The PDK used here is ASAP7 with modified .lib files: the timing, capacitance and power values were changed, while the .lef, .gds and wire RC files are unchanged. All results below are for the modified .lib, and differ from what the original PDK gives.

## src/rtl/hazard_ctrl.sv

```systemverilog
`default_nettype none
// ============================================================================
// Module  : hazard_ctrl
// Brief   : Pipeline stall controller for load-use, ID-stage branch operands
//           and HI/LO accesses behind the mult/div unit; stall perf counter.
// Revision: 1.0
// ============================================================================
module hazard_ctrl #(
  parameter int MULT_CYCLES = 5,
  parameter int DIV_CYCLES  = 32,
  parameter int PERF_W      = 16
) (
  input  logic              clk,
  input  logic              reset,
  input  logic [4:0]        IFID_rs,
  input  logic [4:0]        IFID_rt,
  input  logic              id_use_rs,
  input  logic              id_use_rt,
  input  logic              id_branch,
  input  logic              id_md,
  input  logic              RegWriteE,
  input  logic              MemtoRegE,
  input  logic [4:0]        IDEX_WA,
  input  logic              MemtoRegM,
  input  logic [4:0]        EXMEM_WA,
  input  logic              ex_mult,
  input  logic              ex_div,
  output logic              StallF,
  output logic              StallD,
  output logic              FlushE,
  output logic              md_busy,
  output logic              md_done,
  output logic [PERF_W-1:0] stall_cycles
);

  localparam logic [5:0] MULT_LOAD = 6'(MULT_CYCLES);
  localparam logic [5:0] DIV_LOAD  = 6'(DIV_CYCLES);

  logic [5:0] md_cnt;
  logic       rs_e, rt_e, rs_m, rt_m;
  logic       lw_stall, br_stall, md_stall, stall;
  logic       md_start;

  // Register $0 is hardwired, so a zero destination never matches.
  assign rs_e = id_use_rs && (IFID_rs == IDEX_WA)  && (IDEX_WA  != 5'd0);
  assign rt_e = id_use_rt && (IFID_rt == IDEX_WA)  && (IDEX_WA  != 5'd0);
  assign rs_m = id_use_rs && (IFID_rs == EXMEM_WA) && (EXMEM_WA != 5'd0);
  assign rt_m = id_use_rt && (IFID_rt == EXMEM_WA) && (EXMEM_WA != 5'd0);

  assign md_start = ex_mult || ex_div;
  assign md_busy  = (md_cnt != 6'd0);

  assign lw_stall = MemtoRegE && (rs_e || rt_e);
  assign br_stall = id_branch && ((RegWriteE && (rs_e || rt_e)) ||
                                  (MemtoRegM && (rs_m || rt_m)));
  assign md_stall = id_md && (md_busy || md_start);
  assign stall    = lw_stall || br_stall || md_stall;

  assign StallF = stall;
  assign StallD = stall;
  assign FlushE = stall;

  always_ff @(posedge clk or posedge reset) begin
    if (reset) begin
      md_cnt       <= 6'd0;
      md_done      <= 1'b0;
      stall_cycles <= '0;
    end else begin
      // A new start overrides any op in flight; div takes priority.
      if (ex_div)
        md_cnt <= DIV_LOAD;
      else if (ex_mult)
        md_cnt <= MULT_LOAD;
      else if (md_cnt != 6'd0)
        md_cnt <= md_cnt - 6'd1;

      md_done <= (md_cnt == 6'd1) && !md_start;

      if (stall && (stall_cycles != {PERF_W{1'b1}}))
        stall_cycles <= stall_cycles + PERF_W'(1);
    end
  end

endmodule
`default_nettype wire

```

## config.mk

```make
export PLATFORM = asap7
export DESIGN_NAME = hazard_ctrl
export DESIGN_NICKNAME = d
export VERILOG_FILES = /design/src/rtl/hazard_ctrl.sv
export SDC_FILE = /design/constraint.sdc
export NUM_CORES = 1
export LEC_CHECK = 0
export BC_NLDM_LIB_FILES = /design/modified/asap7sc7p5t_AO_RVT_FF_nldm_211120.lib /design/modified/asap7sc7p5t_INVBUF_RVT_FF_nldm_220122.lib /design/modified/asap7sc7p5t_OA_RVT_FF_nldm_211120.lib /design/modified/asap7sc7p5t_SIMPLE_RVT_FF_nldm_211120.lib /design/modified/asap7sc7p5t_SEQ_RVT_FF_nldm_220123.lib
export BUFFER_PORTS_ARGS = -buffer_cell BUFx4_ASAP7_75t_R
export CAP_MARGIN = 5
export CORE_MARGIN = 1
export CORE_UTILIZATION = 32
export CORNER = BC
export CTS_CLUSTER_DIAMETER = 20
export DETAILED_ROUTE_END_ITERATION = 7
export PLACE_DENSITY = 0.6
export RECOVER_POWER = 25
export SYNTH_ARGS = -nofsm -noshare
export SYNTH_HDL_FRONTEND = slang
export SYNTH_SLANG_ARGS = --single-unit
```

## constraint.sdc

```tcl
# times in ps, capacitances in fF
create_clock -name clk -period 810 [get_ports clk]
set_clock_uncertainty 20 [all_clocks]
set_input_delay 121.5 -clock clk [delete_from_list [all_inputs] [get_ports clk]]
set_output_delay 121.5 -clock clk [all_outputs]
set_load 1 [all_outputs]
```

## asap7_excerpts/config.mk

```make
# From asap7/config.mk (excerpt)
# The design's config.mk overrides what is set with ?=.
export DONT_USE_CELLS          = *x1p*_ASAP7* *xp*_ASAP7*
export DONT_USE_CELLS          += SDF* ICG*
export MIN_ROUTING_LAYER       ?= M2
export MIN_CLK_ROUTING_LAYER   ?= M4
export MAX_ROUTING_LAYER       ?= M7
```

## asap7_excerpts/tech.lef

```lef
# From asap7/lef/asap7_tech_1x_201209.lef (excerpt)
LAYER M2
  TYPE ROUTING ;
  DIRECTION HORIZONTAL ;
  WIDTH 0.018 ;
  PITCH 0.045 0.036 ;
END M2
LAYER M3
  TYPE ROUTING ;
  DIRECTION VERTICAL ;
  PITCH 0.036 ;
  WIDTH 0.018 ;
END M3
LAYER M4
  TYPE ROUTING ;
  DIRECTION HORIZONTAL ;
  PITCH 0.048 ;
  WIDTH 0.024 ;
END M4
LAYER M5
  TYPE ROUTING ;
  DIRECTION VERTICAL ;
  PITCH 0.048 ;
  WIDTH 0.024 ;
END M5
LAYER M6
  TYPE ROUTING ;
  DIRECTION HORIZONTAL ;
  PITCH 0.064 ;
  WIDTH 0.032 ;
END M6
LAYER M7
  TYPE ROUTING ;
  DIRECTION VERTICAL ;
  PITCH 0.064 ;
  WIDTH 0.032 ;
  TYPE ROUTING ;
  DIRECTION VERTICAL ;
END M7
# From asap7/lef/asap7sc7p5t_28_R_1x_220121a.lef (excerpt)
SITE asap7sc7p5t
  CLASS CORE ;
  SIZE 0.054 BY 0.270 ;
END asap7sc7p5t
```

## asap7_excerpts/setRC.tcl

```tcl
# From asap7/setRC.tcl (excerpt)
# Resistance in kohm and capacitance in fF, per um of wire. Final timing uses extracted values instead.
set_layer_rc -layer M2 -resistance 4.62311E-02 -capacitance 1.84542E-01
set_layer_rc -layer M3 -resistance 3.63251E-02 -capacitance 1.53955E-01
set_layer_rc -layer M4 -resistance 2.03083E-02 -capacitance 1.89434E-01
set_layer_rc -layer M5 -resistance 1.93005E-02 -capacitance 1.71593E-01
set_layer_rc -layer M6 -resistance 1.18619E-02 -capacitance 1.76146E-01
set_layer_rc -layer M7 -resistance 1.25311E-02 -capacitance 1.47030E-01
set_wire_rc -signal -resistance 3.23151E-02 -capacitance 1.73323E-01
set_wire_rc -clock -resistance 5.13971E-02 -capacitance 1.44549E-01
```

## asap7_excerpts/modified/cells.lib

```liberty
/* modified .lib (not the original values) */
/* Excerpt of the modified library that the flow read. It holds, for a selection of cell families,
   the type with the most instances after synthesis. It also covers part of the worst setup path
   after layout. Some of that path's arcs have their delay table, with only the index points near
   the path's slews and loads. Of an arc's conditions, only those that set its delay on the path are
   kept. The other tables are samples, cut to their first index points. All files have the units and
   conditions of the first. Everything else is left out. */
/* /design/modified/asap7sc7p5t_AO_RVT_FF_nldm_211120.lib (modified) */
library (asap7sc7p5t_AO_RVT_FF_nldm_211120) {
  delay_model : table_lookup;
  capacitive_load_unit (1,ff);
  leakage_power_unit : "1pW";
  time_unit : "1ps";
  voltage_unit : "1V";
  nom_voltage : 0.77;
  lu_table_template (delay_template_7x7_x1) {
    variable_1 : input_net_transition;
    variable_2 : total_output_net_capacitance;
  }
  cell (AO32x1_ASAP7_75t_R) {
    area : 0.11664;
    pin (Y) {
      direction : output;
      function : "(A1 * A2 * A3) + (B1 * B2)";
      timing () {
        related_pin : "B1";
        timing_sense : positive_unate;
        timing_type : combinational;
        when : "(A1 * A2 * !A3 * B2)";
        cell_fall (delay_template_7x7_x1) {
          index_1 ("10, 20, 40");
          index_2 ("1.44, 2.88");
          values ( \
            "35.8132, 41.8744", \
            "40.3865, 46.4599", \
            "48.7579, 54.7511" \
          );
        }
      }
    }
    pin (A1) {
      direction : input;
      capacitance : 0.722713;
    }
    pin (A2) {
      direction : input;
      capacitance : 0.610658;
    }
    pin (A3) {
      direction : input;
      capacitance : 0.672682;
    }
    pin (B1) {
      direction : input;
      capacitance : 0.631682;
    }
    pin (B2) {
      direction : input;
      capacitance : 0.576016;
    }
  }
  cell (AOI21x1_ASAP7_75t_R) {
    area : 0.11664;
    leakage_power () {
      value : 76.753;
    }
    pin (Y) {
      direction : output;
      function : "(!A1 * !B) + (!A2 * !B)";
    }
    pin (A1) {
      direction : input;
      capacitance : 1.61173;
    }
    pin (A2) {
      direction : input;
      capacitance : 1.4167;
    }
    pin (B) {
      direction : input;
      capacitance : 1.61411;
    }
  }
}
/* /design/modified/asap7sc7p5t_INVBUF_RVT_FF_nldm_220122.lib (modified) */
library (asap7sc7p5t_INVBUF_RVT_FF_nldm_211120) {
  lu_table_template (delay_template_7x7_x1) {
    variable_1 : input_net_transition;
    variable_2 : total_output_net_capacitance;
  }
  power_lut_template (power_template_7x7_x1) {
    variable_1 : input_transition_time;
    variable_2 : total_output_net_capacitance;
  }
  cell (BUFx2_ASAP7_75t_R) {
    area : 0.0729;
    leakage_power () {
      value : 52.1872;
    }
    pin (Y) {
      direction : output;
      function : "A";
    }
    pin (A) {
      direction : input;
      capacitance : 0.698221;
    }
  }
  cell (BUFx4_ASAP7_75t_R) {
    area : 0.10206;
    pin (Y) {
      direction : output;
      function : "A";
      timing () {
        related_pin : "A";
        timing_sense : positive_unate;
        timing_type : combinational;
        cell_fall (delay_template_7x7_x1) {
          index_1 ("10, 20, 40");
          index_2 ("2.88, 5.76, 11.52");
          values ( \
            "18.6121, 20.9892, 24.8786", \
            "21.7687, 24.1318, 28.0195", \
            "27.4226, 29.8348, 33.7562" \
          );
        }
      }
    }
    pin (A) {
      direction : input;
      capacitance : 0.704179;
    }
  }
  cell (INVx1_ASAP7_75t_R) {
    area : 0.04374;
    leakage_power () {
      value : 28.7023;
    }
    pin (Y) {
      direction : output;
      function : "!A";
      timing () {
        related_pin : "A";
        timing_sense : negative_unate;
        timing_type : combinational;
        cell_rise (delay_template_7x7_x1) {
          index_1 ("5, 10");
          index_2 ("0.72, 1.44");
          values ( \
            "4.83918, 6.67921", \
            "6.21629, 8.24607" \
          );
        }
      }
      internal_power () {
        related_pin : "A";
        rise_power (power_template_7x7_x1) {
          index_1 ("5, 10, 20");
          index_2 ("0.72, 1.44");
          values ( \
            "0.131136, 0.135058", \
            "0.126261, 0.128622", \
            "0.127964, 0.128886" \
          );
        }
      }
    }
    pin (A) {
      direction : input;
      capacitance : 0.854645;
    }
  }
}
/* /design/modified/asap7sc7p5t_OA_RVT_FF_nldm_211120.lib (modified) */
library (asap7sc7p5t_OA_RVT_FF_nldm_211120) {
  lu_table_template (delay_template_7x7_x1) {
    variable_1 : input_net_transition;
    variable_2 : total_output_net_capacitance;
  }
  cell (OA211x2_ASAP7_75t_R) {
    area : 0.11664;
    leakage_power () {
      value : 83.5012;
    }
    pin (Y) {
      direction : output;
      function : "(A1 * B * C) + (A2 * B * C)";
      timing () {
        related_pin : "A1";
        timing_sense : positive_unate;
        timing_type : combinational;
        cell_rise (delay_template_7x7_x1) {
          index_1 ("5, 10");
          index_2 ("1.44, 2.88, 5.76");
          values ( \
            "23.0372, 26.4698, 32.139", \
            "24.7267, 28.0453, 33.7419" \
          );
        }
      }
    }
    pin (A1) {
      direction : input;
      capacitance : 0.584459;
    }
    pin (A2) {
      direction : input;
      capacitance : 0.616053;
    }
    pin (B) {
      direction : input;
      capacitance : 0.471978;
    }
    pin (C) {
      direction : input;
      capacitance : 0.483042;
    }
  }
}
/* /design/modified/asap7sc7p5t_SIMPLE_RVT_FF_nldm_211120.lib (modified) */
library (asap7sc7p5t_SIMPLE_RVT_FF_nldm_250407) {
  lu_table_template (delay_template_7x7) {
    variable_1 : input_net_transition;
    variable_2 : total_output_net_capacitance;
  }
  power_lut_template (power_template_7x7) {
    variable_1 : input_transition_time;
    variable_2 : total_output_net_capacitance;
  }
  cell (AND4x1_ASAP7_75t_R) {
    area : 0.10206;
    cell_leakage_power : 79.1037;
    leakage_power () {
      value : 79.1037;
    }
    pin (Y) {
      direction : output;
      function : "(A * B * C * D)";
      timing () {
        related_pin : "A";
        timing_sense : positive_unate;
        timing_type : combinational;
        cell_rise (delay_template_7x7) {
          index_1 ("40, 80");
          index_2 ("2.88, 5.76, 11.52");
          values ( \
            "46.1613, 57.6165, 78.5241", \
            "53.4052, 64.8464, 86.2302" \
          );
        }
      }
    }
    pin (A) {
      direction : input;
      capacitance : 0.736501;
    }
    pin (B) {
      direction : input;
      capacitance : 0.687522;
    }
    pin (C) {
      direction : input;
      capacitance : 0.685564;
    }
    pin (D) {
      direction : input;
      capacitance : 0.705663;
    }
  }
  cell (NAND2x1_ASAP7_75t_R) {
    area : 0.08748;
    cell_leakage_power : 43.0835;
    leakage_power () {
      value : 43.0835;
    }
    pin (Y) {
      direction : output;
      function : "(!A) + (!B)";
      timing () {
        related_pin : "B";
        timing_sense : negative_unate;
        timing_type : combinational;
        cell_fall (delay_template_7x7) {
          index_1 ("40, 80");
          index_2 ("1.44, 2.88");
          values ( \
            "12.769, 18.0861", \
            "15.2976, 22.4292" \
          );
        }
      }
    }
    pin (A) {
      direction : input;
      capacitance : 0.906343;
    }
    pin (B) {
      direction : input;
      capacitance : 0.907662;
    }
  }
  cell (NOR2x1_ASAP7_75t_R) {
    area : 0.08748;
    cell_leakage_power : 35.3221;
    leakage_power () {
      value : 35.3221;
    }
    pin (Y) {
      direction : output;
      function : "(!A * !B)";
      timing () {
        related_pin : "A";
        timing_sense : negative_unate;
        timing_type : combinational;
        cell_rise (delay_template_7x7) {
          index_1 ("5, 10");
          index_2 ("0.72, 1.44");
          values ( \
            "6.86443, 8.7756", \
            "8.09743, 10.0696" \
          );
        }
      }
    }
    pin (A) {
      direction : input;
      capacitance : 1.32912;
    }
    pin (B) {
      direction : input;
      capacitance : 1.34711;
    }
  }
  cell (OR2x2_ASAP7_75t_R) {
    area : 0.08748;
    pin (Y) {
      direction : output;
      function : "(A) + (B)";
      timing () {
        related_pin : "B";
        timing_sense : positive_unate;
        timing_type : combinational;
        cell_fall (delay_template_7x7) {
          index_1 ("10, 20");
          index_2 ("1.44, 2.88, 5.76, 11.52");
          values ( \
            "23.9162, 27.2259, 32.7603, 42.5048", \
            "28.0056, 31.2968, 36.8439, 46.6079" \
          );
        }
      }
    }
    pin (A) {
      direction : input;
      capacitance : 0.528189;
    }
    pin (B) {
      direction : input;
      capacitance : 0.526279;
    }
  }
  cell (OR4x1_ASAP7_75t_R) {
    area : 0.10206;
    cell_leakage_power : 55.315;
    leakage_power () {
      value : 55.315;
    }
    pin (Y) {
      direction : output;
      function : "(A) + (B) + (C) + (D)";
      timing () {
        related_pin : "D";
        timing_sense : positive_unate;
        timing_type : combinational;
        cell_fall (delay_template_7x7) {
          index_1 ("10, 20");
          index_2 ("0.72, 1.44, 2.88");
          values ( \
            "35.4677, 39.3498, 45.6975", \
            "37.5011, 41.3938, 47.7413" \
          );
        }
      }
    }
    pin (A) {
      direction : input;
      capacitance : 0.604376;
    }
    pin (B) {
      direction : input;
      capacitance : 0.564553;
    }
    pin (C) {
      direction : input;
      capacitance : 0.563347;
    }
    pin (D) {
      direction : input;
      capacitance : 0.580008;
    }
  }
  cell (TIEHIx1_ASAP7_75t_R) {
    area : 0.04374;
    cell_leakage_power : 1.02917;
    leakage_power () {
      value : 1.02917;
    }
    pin (H) {
      direction : output;
      function : "1";
    }
  }
  cell (XNOR2x2_ASAP7_75t_R) {
    area : 0.16038;
    cell_leakage_power : 188.325;
    leakage_power () {
      value : 188.325;
    }
    pin (Y) {
      direction : output;
      function : "(A * B) + (!A * !B)";
      timing () {
        related_pin : "A";
        timing_sense : non_unate;
        timing_type : combinational;
        cell_rise (delay_template_7x7) {
          index_1 ("5, 10");
          index_2 ("1.44, 2.88, 5.76");
          values ( \
            "22.3941, 24.8429, 29.2394", \
            "23.642, 26.0966, 30.4886" \
          );
        }
      }
      internal_power () {
        related_pin : "B";
        rise_power (power_template_7x7) {
          index_1 ("5, 10");
          index_2 ("1.44, 2.88, 5.76");
          values ( \
            "1.78095, 1.80906, 1.83291", \
            "1.76394, 1.79036, 1.81567" \
          );
        }
      }
    }
    pin (A) {
      direction : input;
      capacitance : 1.19046;
    }
    pin (B) {
      direction : input;
      capacitance : 1.11577;
    }
  }
}
/* /design/modified/asap7sc7p5t_SEQ_RVT_FF_nldm_220123.lib (modified) */
library (asap7sc7p5t_SEQ_RVT_FF_nldm_220123) {
  lu_table_template (delay_template_7x7) {
    variable_1 : input_net_transition;
    variable_2 : total_output_net_capacitance;
  }
  power_lut_template (passive_power_template_7x1) {
    variable_1 : input_transition_time;
  }
  cell (DFFASRHQNx1_ASAP7_75t_R) {
    area : 0.37908;
    leakage_power () {
      value : 188.764;
    }
    pin (QN) {
      direction : output;
      function : "IQN";
      timing () {
        related_pin : "CLK";
        timing_sense : non_unate;
        timing_type : rising_edge;
        cell_rise (delay_template_7x7) {
          index_1 ("20, 40, 80");
          index_2 ("2.88, 5.76, 11.52");
          values ( \
            "73.79, 87.9213, 112.002", \
            "79.5253, 93.6556, 117.727", \
            "87.0392, 101.161, 125.245" \
          );
        }
      }
    }
    pin (CLK) {
      direction : input;
      capacitance : 0.483026;
      internal_power () {
        when : "(!D * !RESETN * !SETN * !QN)";
        rise_power (passive_power_template_7x1) {
          index_1 ("5, 10, 20");
          values ( \
            "0.50175, 0.49449, 0.487458" \
          );
        }
      }
    }
    pin (D) {
      direction : input;
      capacitance : 0.598492;
    }
    pin (RESETN) {
      direction : input;
      capacitance : 0.770793;
    }
    pin (SETN) {
      direction : input;
      capacitance : 1.11788;
    }
    ff (IQN,IQNN) {
      clear : "!SETN";
      clocked_on : "CLK";
      next_state : "!D";
      preset : "!RESETN";
    }
  }
}
```

The following results are with the modified .lib, not the original.
---- Word-level counts from Yosys, hierarchy flattened ----
Cells that the tools add are included.
storage, ports and cells
  word-level logic and storage cells ...... 41
  bits of input ports ..................... 31
  flip-flop bits (word level) ............. 23
  output and inout bits ................... 21
cells by class
  mux-type cells .......................... 3
  add/subtract/negate cells ............... 2
  reductions and logical operators ........ 27
  equal/unequal tests ..................... 6
operators with widths
  kind                                               number
  == test 5 bit                                      4
  two-way mux 6 bit                                  3
  adder 16 x 1 -> 16 bit (second input constant)     1
  != test 16 bit (second input constant)             1
  logical AND 1 bit                                  15
  nonzero test 5 bit                                 2
  logical OR 1 bit                                   7
  == test 6 x 1 -> 1 bit (second input constant)     1
  nonzero test 6 bit                                 1
  subtractor 6 x 1 -> 6 bit (second input constant)  1
  nonzero test 3 bit                                 1
  logical NOT 1 bit                                  1

---- Logic depth before layout (Yosys ltp) ----
  depth in word-level cells ............... 10
  mapped depth ............................ 8
  mapped depth without buffers ............ 7

---- Least setup slack after synthesis ----
Ideal clock, no wire load.
  kind .................................... input to output
  from .................................... input IFID_rs[3]
  to ...................................... output StallD
  setup slack ............................. 389.3 ps
  data required time ...................... 668.5 ps
  cell stages on the path ................. 7
  arrival time ............................ 279.2 ps
  buffers on the path ..................... 2
  cells stage by stage .................... XNOR2x2 AND2x2 AO22x1 AO32x1 OR2x2 BUFx2 BUFx2
on the way
  cells in the longest elaborated chain, start to end .. 9
  elaborated cells on any way between the ends .. 15
  those cells by class .................... 2 x eq/ne; 13 x reduce/logical
RTL lines
  item                                                RTL line    RTL
  start: declaration                                  15          input logic [4:0] IFID_rs,
  == test 5 bit (on tied branches)                    45, 47
  logical AND 1 bit (on tied branches) (2 in series)  45, 47
  logical OR 1 bit (on tied branches)                 53, 54, 55
  logical AND 1 bit (on tied branches)                54, 55
  logical OR 1 bit                                    54          assign br_stall = id_branch && ((RegWriteE && (rs_e || rt_e)) ||
  logical AND 1 bit                                   54
  logical OR 1 bit * (2 in series)                    57          assign stall = lw_stall || br_stall || md_stall;
  end: declaration                                    29          output logic StallD,
Every way passes the cells marked *; elsewhere a longest branch is shown, timed or not.

---- Worst setup path after layout ----
  from .................................... register md_cnt[0]
  to ...................................... output StallF
on the way
  cells in the longest elaborated chain, start to end .. 4
RTL lines
  item                      RTL line  RTL
  start: declaration        39        logic [5:0] md_cnt;
  start signal: assignment  75        md_cnt <= md_cnt - 6'd1;
  nonzero test 6 bit        51        assign md_busy = (md_cnt != 6'd0);
  logical OR 1 bit          56        assign md_stall = id_md && (md_busy || md_start);
  logical AND 1 bit         56
  logical OR 1 bit          57
  end: declaration          28        output logic StallF,
Every way passes these cells.

---- Cells and area after synthesis, for the excerpt's cell types ----
instances and area
  library cell                   number  total area (sq um)
  INVx1                          27      1.181
  XNOR2x2                        24      3.849
  DFFASRHQNx1                    23      8.719
  NOR2x1                         12      1.050
  AND4x1                         8       0.816
  AOI21x1                        5       0.583
  NAND2x1                        5       0.437
  OR4x1                          4       0.408
  OA211x2                        3       0.350
  BUFx2                          3       0.219
  AO32x1                         2       0.233
  OR2x2                          2       0.175
  TIEHIx1                        1       0.044
  types not in the excerpt (13)  36      3.937
  all cells                      155     22.001

---- Slew, load and delay along the final worst setup path ----
With extracted wires. A load is pins plus wire; the timer also models wire resistance, so a delay can differ from the table's value at that load.
launch
  kind .................................... register to output
  launch clock arrival .................... 33.2 ps
arc by arc
  library cell  timing arc  edges         wire delay to the input (ps)  slew at the input (ps)  output load (fF)  arc delay (ps)
  DFFASRHQNx1   CLK -> QN   rise -> rise  0.0                           26.6                    5.54              88.4
  AND4x1        A -> Y      rise -> rise  0.8                           63.9                    3.93              54.4
  NAND2x1       B -> Y      rise -> fall  0.5                           41.1                    1.60              13.4
  OR4x1         D -> Y      fall -> fall  0.2                           17.9                    1.30              40.2
  AO32x1        B1 -> Y     fall -> fall  0.1                           17.5                    1.51              39.4
  OR2x2         B -> Y      fall -> fall  0.2                           18.6                    5.03              34.5
  BUFx4         A -> Y      fall -> fall  0.7                           24.0                    1.21              21.5
end of the path
  arrival time ............................ 327.7 ps
  data required time ...................... 668.5 ps
  setup slack ............................. 340.8 ps

The following results are with the modified .lib, not the original.
==> PnR_summary.wiki <==
{| class="wikitable"
! Metric !! Value
|-
| Fraction of power consumed by sequential logic || 44.6%
|-
| Largest cells by area after synthesis || DFFASRHQNx1_ASAP7_75t_R 40%, XNOR2x2_ASAP7_75t_R 17%, INVx1_ASAP7_75t_R 5.4%, NOR2x1_ASAP7_75t_R 4.8%, AND4x1_ASAP7_75t_R 3.7%
|-
| Power share of the clock group || 11.5%
|-
| Flip-flop and latch count after synthesis || 23
|-
| Source-to-sink clock delay at the later pin of the worst-skew pair || 33 ps
|-
| Die H || 10.3 µm
|-
| Total of warnings raised by yosys || 1
|-
| Avg Inst Size Synth || 0.142 µm²
|-
| Number of failing hold endpoints at the final stage || 0
|-
| Total chip power || 0.201 mW
|-
| Clock tree from TritonCTS || done
|-
| Achievable frequency || 2130 MHz
|-
| Global-route M2 utilization || 10.6%
|-
| Endpoint kind of the worst setup timing path || output pin
|-
| GR Layer Usage M3 || 8.91%
|-
| Power per standard cell area || 6730 mW/mm²
|-
| Sw power || 0.0578 mW
|-
| Number of pins exceeding their max-slew limit in the final report || 0
|-
| Cell-internal power || 0.143 mW
|-
| Number of resized instances in the post-cts repair step || 0
|-
| Setup Buffers After CTS || 0
|-
| Status || finished, final reports clean
|-
| Largest net degree at the start of global routing || 24
|-
| Pre-CTS WS || 367 ps
|-
| Netlist Area Pre-Place || 22.0 µm²
|-
| Via count || 1539
|-
| DR WL/cell || 1.44 µm
|-
| Initial core utilization || 32.9%
|-
| Category of the worst setup path launch point || flip-flop
|-
| Ratio of cells with drive above 1 in the final layout || 42.1%
|-
| Wire length of the first global-routing pass || 693 µm
|-
| Headroom to the max-slew limit || 58.4%
|-
| Most crowded layer after global routing || M2
|-
| Count of nets after finishing || 260
|-
| Number of fillers in the final layout || 356
|-
| Sum of routed wire length over all layers || 414 µm
|-
| PnR worst setup slack || 341 ps
|-
| Instance count of the mapped netlist || 155
|-
| Share of total power in combinational logic || 43.9%
|-
| Sequential share of the synthesized area || 39.6%
|-
| Routability Congestion || 0.513
|-
| Die area || 106 µm²
|-
| Switching share of power || 28.7%
|-
| Sinks on Clock Net || 23
|-
| Worst hold-check path type || reg2reg
|-
| IO Port Bufs || 51
|-
| Maximum capacitance violations || 0
|-
| Leak pwr || 16.2 nW
|-
| Min cycle time layout || 469 ps
|-
| Drt drc || 0
|-
| Required @ worst endpoint || 669 ps
|-
| Quantity of hold-fixing buffers added after cts || 0
|-
| Growth of design area from synthesis to finish || 35.9%
|-
| Period utilisation layout || 57.9%
|-
| Critical setup path kind || reg2out
|-
| Unrepaired setup endpoints after global routing || false
|-
| Overall global routing resource usage || 4.98%
|-
| I/O pin total || 52
|-
| Endpoints failing setup || 0
|-
| Distinct cells, synth || 26
|-
| Post-synth top area cell || DFFASRHQNx1_ASAP7_75t_R
|-
| Setup TNS Final || 0 ps
|-
| Arr. time, crit path || 328 ps
|-
| Ant diodes || 0
|-
| Detailed Route Iter0 Violations || 47
|-
| Clock slew at the register clock pins of the worst setup and hold paths || 27 ps
|-
| M4 GRT Util || 3.33%
|-
| Detailed-route vias per instance || 5.34
|-
| Peak supply drop || 1.34 mV
|-
| First-pass iteration count of the detailed router || 3
|-
| Residual antenna-violating net count after detailed routing || 0
|-
| CTS Root Cell || BUFx2_ASAP7_75t_R
|-
| Slew at the pin with the worst max-slew slack || 133 ps
|-
| Yosys top cell area share || 39.6%
|-
| Num CTS Buffers || 3
|-
| Die span in x || 10.3 µm
|-
| Vias in the first global route || 1482
|-
| Detailed placement HPWL || 356 µm
|-
| Bufs on Longest Clock Path || 2
|-
| Crit-path max FO || 6
|-
| Number of levels the H-tree was split into || 1
|-
| Area of the core region || 66.9 µm²
|-
| Global-route congestion overflow total || 0
|-
| Number of cell rows || 30
|}
cell usage after synthesis, drive strengths merged:
cell       count
NOR2          12
OA21           2
AO32           2
TIEHI          1
XNOR2         28
DFFASRHQN     23
AOI22          1
AOI21          5
AO21           4
OR3            2
INV           27
OA222          1
AND3          10
BUF            4
OR2            2
OA211          3
OR5            3
OR4            4
AND4           8
AO22           1
AND5           1
AND2           6
NAND2          5
per-stage QoR:
stage          hold WS (ps)  util [%]  instances  area [µm²]
2_1_floorplan          37.7         -        177        23.0
3_3_place_gp           39.9      44.2        284        29.6
3_5_place_dp           40.2      44.2        284        29.6
4_1_cts                40.4      44.7        288        29.9
5_1_grt                42.3      44.7        288        29.9
6_report               40.0      44.7        288        29.9
per-layer routing:
| metal | routed length (µm) | part of all wire (%) | vias up |
|---|---|---|---|
| M1 | - | - | 628 |
| M2 | 165 | 40 | 809 |
| M3 | 184 | 44 | 87 |
| M4 | 53 | 13 | 15 |
| M5 | 11 | 2.7 | 0 |
| M6 | 0 | 0 | 0 |
| M7 | 0 | 0 | - |
cell type report:
| class | count | area [µm²] | area share [%] |
|---|---|---|---|
| sequential | 23 | 8.72 | 29.2 |
| tie | 23 | 1.01 | 3.37 |
| inverter | 27 | 1.18 | 3.95 |
| timing repair buffer | 51 | 5.21 | 17.4 |
| clock buffer | 4 | 0.335 | 1.12 |
| multi-input combinational | 100 | 11.7 | 39.1 |
| tap | 60 | 1.75 | 5.85 |
registers in the layout, indices dropped and copies added, names as in the netlist:
name	flops
stall_cycles	16
md_cnt	6
md_done	1
worst max-delay path: stages, from the launching register on:
cell and delay, ps:
DFFASRHQNx1_ASAP7_75t_R 88, AND4x1_ASAP7_75t_R 54, NAND2x1_ASAP7_75t_R 13, OR4x1_ASAP7_75t_R 40, AO32x1_ASAP7_75t_R 39, OR2x2_ASAP7_75t_R 35
BUFx4_ASAP7_75t_R 22
kinds of logic (layout without fill, tap and decap cells):
kind of cell    count (synthesis)  in the layout  synth area share (%)
compound gates                 19             19                  9.87
other cells                     1             23                 0.199
xor+xnor                       28             28                  20.7
simple gates                   53             53                  22.6
flops                          23             23                  39.6
buf+inv                        31             82                  7.02
power groups by stage:
stage | clock network, mW | registers (mW) | logic, mW
6_report | 0.0231 | 0.0896 | 0.0883
3_5_place_dp | 0 | 0.0916 | 0.0890
2_1_floorplan | 0 | 0.0902 | 0.0557
5_1_grt | 0.0251 | 0.0909 | 0.0921
4_1_cts | 0.0241 | 0.0898 | 0.0891
3_3_place_gp | 0 | 0.0916 | 0.0885
worst paths after layout:
kind                                       from                to  slack (ps)  depth (start not counted)
worst min register to register  stall_cycles[6]   stall_cycles[6]          40                          1
worst max register to register  stall_cycles[2]  stall_cycles[13]         382                          7
worst max-delay path                  md_cnt[0]            StallF         341                          6
max in group asynchronous                 reset         md_cnt[3]         657                          2
worst min-delay path            stall_cycles[6]   stall_cycles[6]          40                          1
min in group asynchronous                 reset  stall_cycles[15]          85                          2
cell usage in the layout (no fill, tap or decap), drive strengths merged, types with 3 or more instances in the layout:
| cell type | instances |
|---|---|
| AO21 | 4 |
| AND4 | 8 |
| TIEHI | 23 |
| NOR2 | 12 |
| NAND2 | 5 |
| INV | 27 |
| OR5 | 3 |
| AOI21 | 5 |
| OA211 | 3 |
| AND2 | 6 |
| XNOR2 | 28 |
| OR4 | 4 |
| DFFASRHQN | 23 |
| BUF | 55 |
| AND3 | 10 |
Note: power is estimated with default switching activity, not from simulation.
